$ cat config.mk
export PLATFORM = ihp-sg13g2
export DESIGN_NAME = pipe_ctrl
export DESIGN_NICKNAME = d
export VERILOG_FILES = /design/src/rtl/pipe_ctrl.sv
export SDC_FILE = /design/constraint.sdc
export NUM_CORES = 1
export LEC_CHECK = 0
export CAP_MARGIN = 15
export CELL_PAD_IN_SITES_DETAIL_PLACEMENT = 0
export CELL_PAD_IN_SITES_GLOBAL_PLACEMENT = 2
export CORE_MARGIN = 35
export CORE_UTILIZATION = 39
export DETAILED_ROUTE_END_ITERATION = 7
export DONT_BUFFER_PORTS = 1
export GPL_TIMING_DRIVEN = 0
export HOLD_SLACK_MARGIN = 0.03
export PLACE_DENSITY_LB_ADDON = 0.25
export SETUP_SLACK_MARGIN = 0.3
export SLEW_MARGIN = 5
export SYNTH_ARGS = -nofsm -noshare
export SYNTH_HDL_FRONTEND = slang
export SYNTH_SLANG_ARGS = --single-unit
$ cat constraint.sdc
create_clock -name clk -period 1.6 [get_ports clk]
set_clock_uncertainty 0.05 [all_clocks]
set_input_delay 0.16 -clock clk [delete_from_list [all_inputs] [get_ports clk]]
set_output_delay 0.16 -clock clk [all_outputs]
set_load 0.05 [all_outputs]
$ cat src/rtl/pipe_ctrl.sv
// Pipeline controller: per-stage stall bus, younger-stage flush and EX branch redirect,
// with a pending state that holds a redirect across an outstanding icache miss.
module pipe_ctrl #(
    parameter int CNT_W  = 32,
    parameter int RCNT_W = 16
) (
    input  logic              clk,
    input  logic              rst,
    input  logic              i_stallreq_if,
    input  logic              i_stallreq_id,
    input  logic              i_stallreq_mem,
    input  logic              i_branch_req_ex,
    input  logic [31:0]       i_branch_target_ex,
    output logic [5:0]        o_stall,
    output logic              o_flush,
    output logic              o_redirect_valid,
    output logic [31:0]       o_redirect_target,
    output logic              o_pending,
    output logic [CNT_W-1:0]  o_stall_cycles,
    output logic [RCNT_W-1:0] o_redirect_count
);

    typedef enum logic {
        IDLE    = 1'b0,
        PENDING = 1'b1
    } state_t;

    localparam logic [5:0] STALL_MEM  = 6'b011111;
    localparam logic [5:0] STALL_ID   = 6'b000111;
    localparam logic [5:0] STALL_IF   = 6'b000011;
    localparam logic [5:0] STALL_NONE = 6'b000000;

    state_t              r_state;
    state_t              w_state_nxt;
    logic [31:0]         r_tgt_q;
    logic                w_tgt_load;
    logic [CNT_W-1:0]    r_stall_cycles;
    logic [RCNT_W-1:0]   r_redirect_count;
    logic [5:0]          w_stall_full;
    logic [5:0]          w_stall_no_id;

    // Full priority view, and the view that disregards a wrong-path load-use hazard.
    always_comb begin
        // NOTE: every combinational output gets a default first, so no path leaves a latch.
        w_stall_full  = STALL_NONE;
        w_stall_no_id = STALL_NONE;
        if (i_stallreq_mem) begin
            w_stall_full  = STALL_MEM;
            w_stall_no_id = STALL_MEM;
        end else if (i_stallreq_id) begin
            w_stall_full  = STALL_ID;
            w_stall_no_id = i_stallreq_if ? STALL_IF : STALL_NONE;
        end else if (i_stallreq_if) begin
            w_stall_full  = STALL_IF;
            w_stall_no_id = STALL_IF;
        end
    end

    always_comb begin
        w_state_nxt       = r_state;
        w_tgt_load        = 1'b0;
        o_stall           = STALL_NONE;
        o_flush           = 1'b0;
        o_redirect_valid  = 1'b0;
        o_redirect_target = 32'h0;
        o_pending         = 1'b0;
        if (!rst) begin
            unique case (r_state)
                IDLE: begin
                    o_redirect_target = i_branch_target_ex;
                    o_stall           = w_stall_full;
                    if (i_branch_req_ex && !i_stallreq_mem) begin
                        o_flush = 1'b1;
                        if (i_stallreq_if) begin
                            o_stall     = STALL_IF;
                            w_tgt_load  = 1'b1;
                            w_state_nxt = PENDING;
                        end else begin
                            o_stall          = STALL_NONE;
                            o_redirect_valid = 1'b1;
                        end
                    end
                end
                PENDING: begin
                    o_pending         = 1'b1;
                    o_flush           = 1'b1;
                    o_redirect_target = r_tgt_q;
                    o_stall           = w_stall_no_id;
                    if (!i_stallreq_if && !i_stallreq_mem) begin
                        o_redirect_valid = 1'b1;
                        w_state_nxt      = IDLE;
                    end
                end
                default: w_state_nxt = IDLE;
            endcase
        end
    end

    always_ff @(posedge clk) begin
        // NOTE: sequential state uses non-blocking assignments so all registers update together.
        if (rst) begin
            r_state          <= IDLE;
            r_tgt_q          <= 32'h0;
            r_stall_cycles   <= '0;
            r_redirect_count <= '0;
        end else begin
            r_state <= w_state_nxt;
            if (w_tgt_load)
                r_tgt_q <= i_branch_target_ex;
            if (o_stall[0] && (r_stall_cycles != {CNT_W{1'b1}}))
                r_stall_cycles <= r_stall_cycles + CNT_W'(1);
            if (o_redirect_valid)
                r_redirect_count <= r_redirect_count + RCNT_W'(1);
        end
    end

    assign o_stall_cycles   = r_stall_cycles;
    assign o_redirect_count = r_redirect_count;

endmodule

==> impl_results.md <==
- CP Class: register to register
- Vias per Instance: around 5.7
- Tcrit/Tclk final: 103%
- Tmin final: about 1700 ps
- IO Count: ~130
- Worst Hold Class: input port to register
- Fin cells: about 810
- Vias: between 4,000 and 5,000
- Yosys top cell area share: between 40% and 50%
- Final Hold Fails: 0
- Drt drc: 0
- Clk sinks: a little over 80
- MaxCap Viol Count: 0
- Slew Viols, Final: 0
- Port Buffers: 0
- Post-Syn Instances: ~570
- Critical Path RT: about 1700 ps
- Post-detail-place hpwl: roughly 18,000 microns
- Remaining antenna violation count: 0
- Initial DRC count: approximately 300
- Reg2reg setup slack: -50 ps
- Fin util: between 60% and 70%
- Power Dens Cells: between 400 and 500 nW/um^2
- Filler cells: about 1,100
- Setup ws final: -51.5 ps
- Synthesized cell area: ~8600 sq um
- Yosys reg bits: 81
- Clock slew at reported path FFs: roughly 30 ps
- Rel. slew slack: between 70 and 80%
- Register area share after synthesis: a little under half
- CTS H-Tree Depth: 4
- First-pass GRT wire length: approximately 35,000 microns
- Peak VDD IR: approximately 0.018 V
- Max-fanout violation count: 1
- Placed insts: ~680
- FMAX: around 0.61 GHz
- Drt pass-1 iters: 4
- Clock Tree Root: buf_8
- Die area: 47,600 sq um
- Leakage power total: approximately 610 nW
- Well Taps: 0
- Crit path DAT: 1780 ps
- Routability Congestion: 0.544
- Total GRT Usage: under 10%
- Failing checks: max-fanout violations, negative setup slack
- CP startpoint kind: register
- Rows: 38
- Netlist cell types: 36
- Nets: between 800 and 900
- Share of layout cells above drive strength 1: 30.6%
- Vias in the first global route: 4,489
- Clock Latency Late Sink: around 310 ps
- Slew @ Worst Pin: 604 ps
- Chip Width: 218 microns
- Largest net degree at the start of global routing: 17
- Number of buffers created by CTS: 17
- Status: complete, but fails checks
- Die Span Y: about 220 microns
- Drt total wl: roughly 25,000 microns
- Worst Path Max Fanout: 6
- Area contributors post-synth: dfrbpq_1, nand2_1, a21oi_1, buf_1, nand2b_1
- Clk buf depth: 2
- Synth-to-layout area growth: 57.7%
- Initial antenna violation count: 0
- CTS tree: done
- Aggregate global routing overflow: 0
- WL/cell: just over 30 microns
- Syn. warnings: 1
- Ant. Diodes: 0
- Final setup fails: 8
- Starting Density: 40.3%
- Post-synth top area cell: dfrbpq_1
- RSZ-0062 raised after global routing: yes
- Syn avg cell area: between 10 and 15 sq um
- Core outline area: roughly 21,000 sq um
- CP Capture Type: register
[cell type report]
class / count / area [sq um] / area share (%)
tie: 82 / 595 / 4.41
timing repair buffer: 129 / 2360 / 17.5
clock inverter: 15 / 81.6 / 0.605
clock buffer: 17 / 749 / 5.56
inverter: 10 / 67.1 / 0.498
buffer: 51 / 1040 / 7.72
sequential: 81 / 4040 / 29.9
multi-input combinational: 428 / 4560 / 33.8
[flip-flops by register name, indices dropped and copies added, names as in the netlist]
name              cells
o_redirect_count     16
r_tgt_q              32
o_stall_cycles       32
r_state               1
[report_power, final]
part | switching [mW] | internal [mW] | total (mW)
sequential | 0.0238 | 2.78 | 2.80
combinational | 0.310 | 0.290 | 0.600
clock | 0.716 | 1.52 | 2.24
total | 1.05 | 4.59 | 5.64
[cell families after synthesis]
group	synth area share [%]
simple gates	30.8
flops	46.4
xor+xnor	2.72
buf+inv	5.62
other cells	0.170
compound gates	12.6
mux	1.70
[path summary, 6_finish.rpt]
path,from,to,depth (start not counted)
hold reg to reg,r_tgt_q[17]$_SDFFE_PP0P_,r_tgt_q[17]$_SDFFE_PP0P_,2
setup / recovery,o_stall_cycles[9]$_SDFFE_PP0P_,o_stall_cycles[27]$_SDFFE_PP0P_,10
hold / removal,i_stallreq_if,o_redirect_count[0]$_SDFFE_PP0P_,3
setup reg to reg,o_stall_cycles[9]$_SDFFE_PP0P_,o_stall_cycles[27]$_SDFFE_PP0P_,10
[cells in the final DEF, fill, tap and decap left out, drive strengths merged, types with 7 or more instances in the layout]
master	synthesis	layout
mux2	8	8
nor2	34	34
or3	19	19
nand3	21	21
and4	7	7
and2	7	7
nand2	111	111
buf	51	163
nand2b	32	32
xnor2	9	9
nor2b	9	9
inv	10	25
and3	7	7
a21oi	87	87
dlygate4sd3	0	34
nand4	14	14
o21ai	23	23
dfrbpq	81	81
nor4	17	17
tiehi	1	81
xor2	7	7
[per-layer routing]
metal,part of all wire [%],vias to the layer above,wire length [microns],GRT usage (%)
Metal5,0,-,0,0
Metal4,2.2,0,558,0
Metal3,43,99,10800,10.5
Metal2,55,2103,13600,16.2
Metal1,-,2404,-,-
[synth_stat cells]
cell type	instances
mux2_1	8
and4_1	6
dfrbpq_1	81
a21oi_2	9
or3_2	8
nor2_2	1
inv_1	10
buf_4	4
and2_1	7
tielo	1
a21oi_1	78
nor4_2	1
a21o_1	1
or2_1	3
tiehi	1
nor2_1	33
or3_1	11
nand3b_1	1
or4_1	4
nor2b_1	9
nor4_1	16
xnor2_1	9
and3_1	7
buf_8	1
a221oi_1	1
buf_1	40
nand3_1	21
nor3_2	1
o21ai_1	23
xor2_1	7
and4_2	1
nand2_1	111
nand4_1	14
nor3_1	5
nand2b_1	32
buf_2	6
[per-stage QoR]
step / instance area [sq um] / setup TNS (ps) / total power, mW / hold slack [ps] / setup slack (ps)
final: 13500 / -182 / 5.64 / 59.2 / -51.5
after global routing: 13500 / -2070 / 5.81 / 51.7 / -172
after CTS: 12600 / -87.4 / 5.61 / 54.1 / -24.2
after detailed placement: 9510 / -11220 / 3.14 / 223 / -360
after global placement: 9280 / -2190 / 3.12 / 220 / -119
after floorplan: 9280 / 0 / 3.06 / 216 / 153
[critical path: stages, from the launching register on]
cell and delay (ps):
dfrbpq_2 290, and4_2 220, nand4_1 140, buf_4 130, or4_1 210, buf_8 100, buf_16 70, buf_1 80
buf_8 80, o21ai_1 100, a21oi_2 70
[repair_timing]
action	4_1_cts	5_1_grt
cloned	0	0
hold endpoints to repair	33	0
pin swaps	56	51
hold buffers	34	0
resized for setup	212	66
endpoints found under the setup margin	108	87
setup buffers	25	38
No activity file was read; power rests on OpenSTA's default activity.
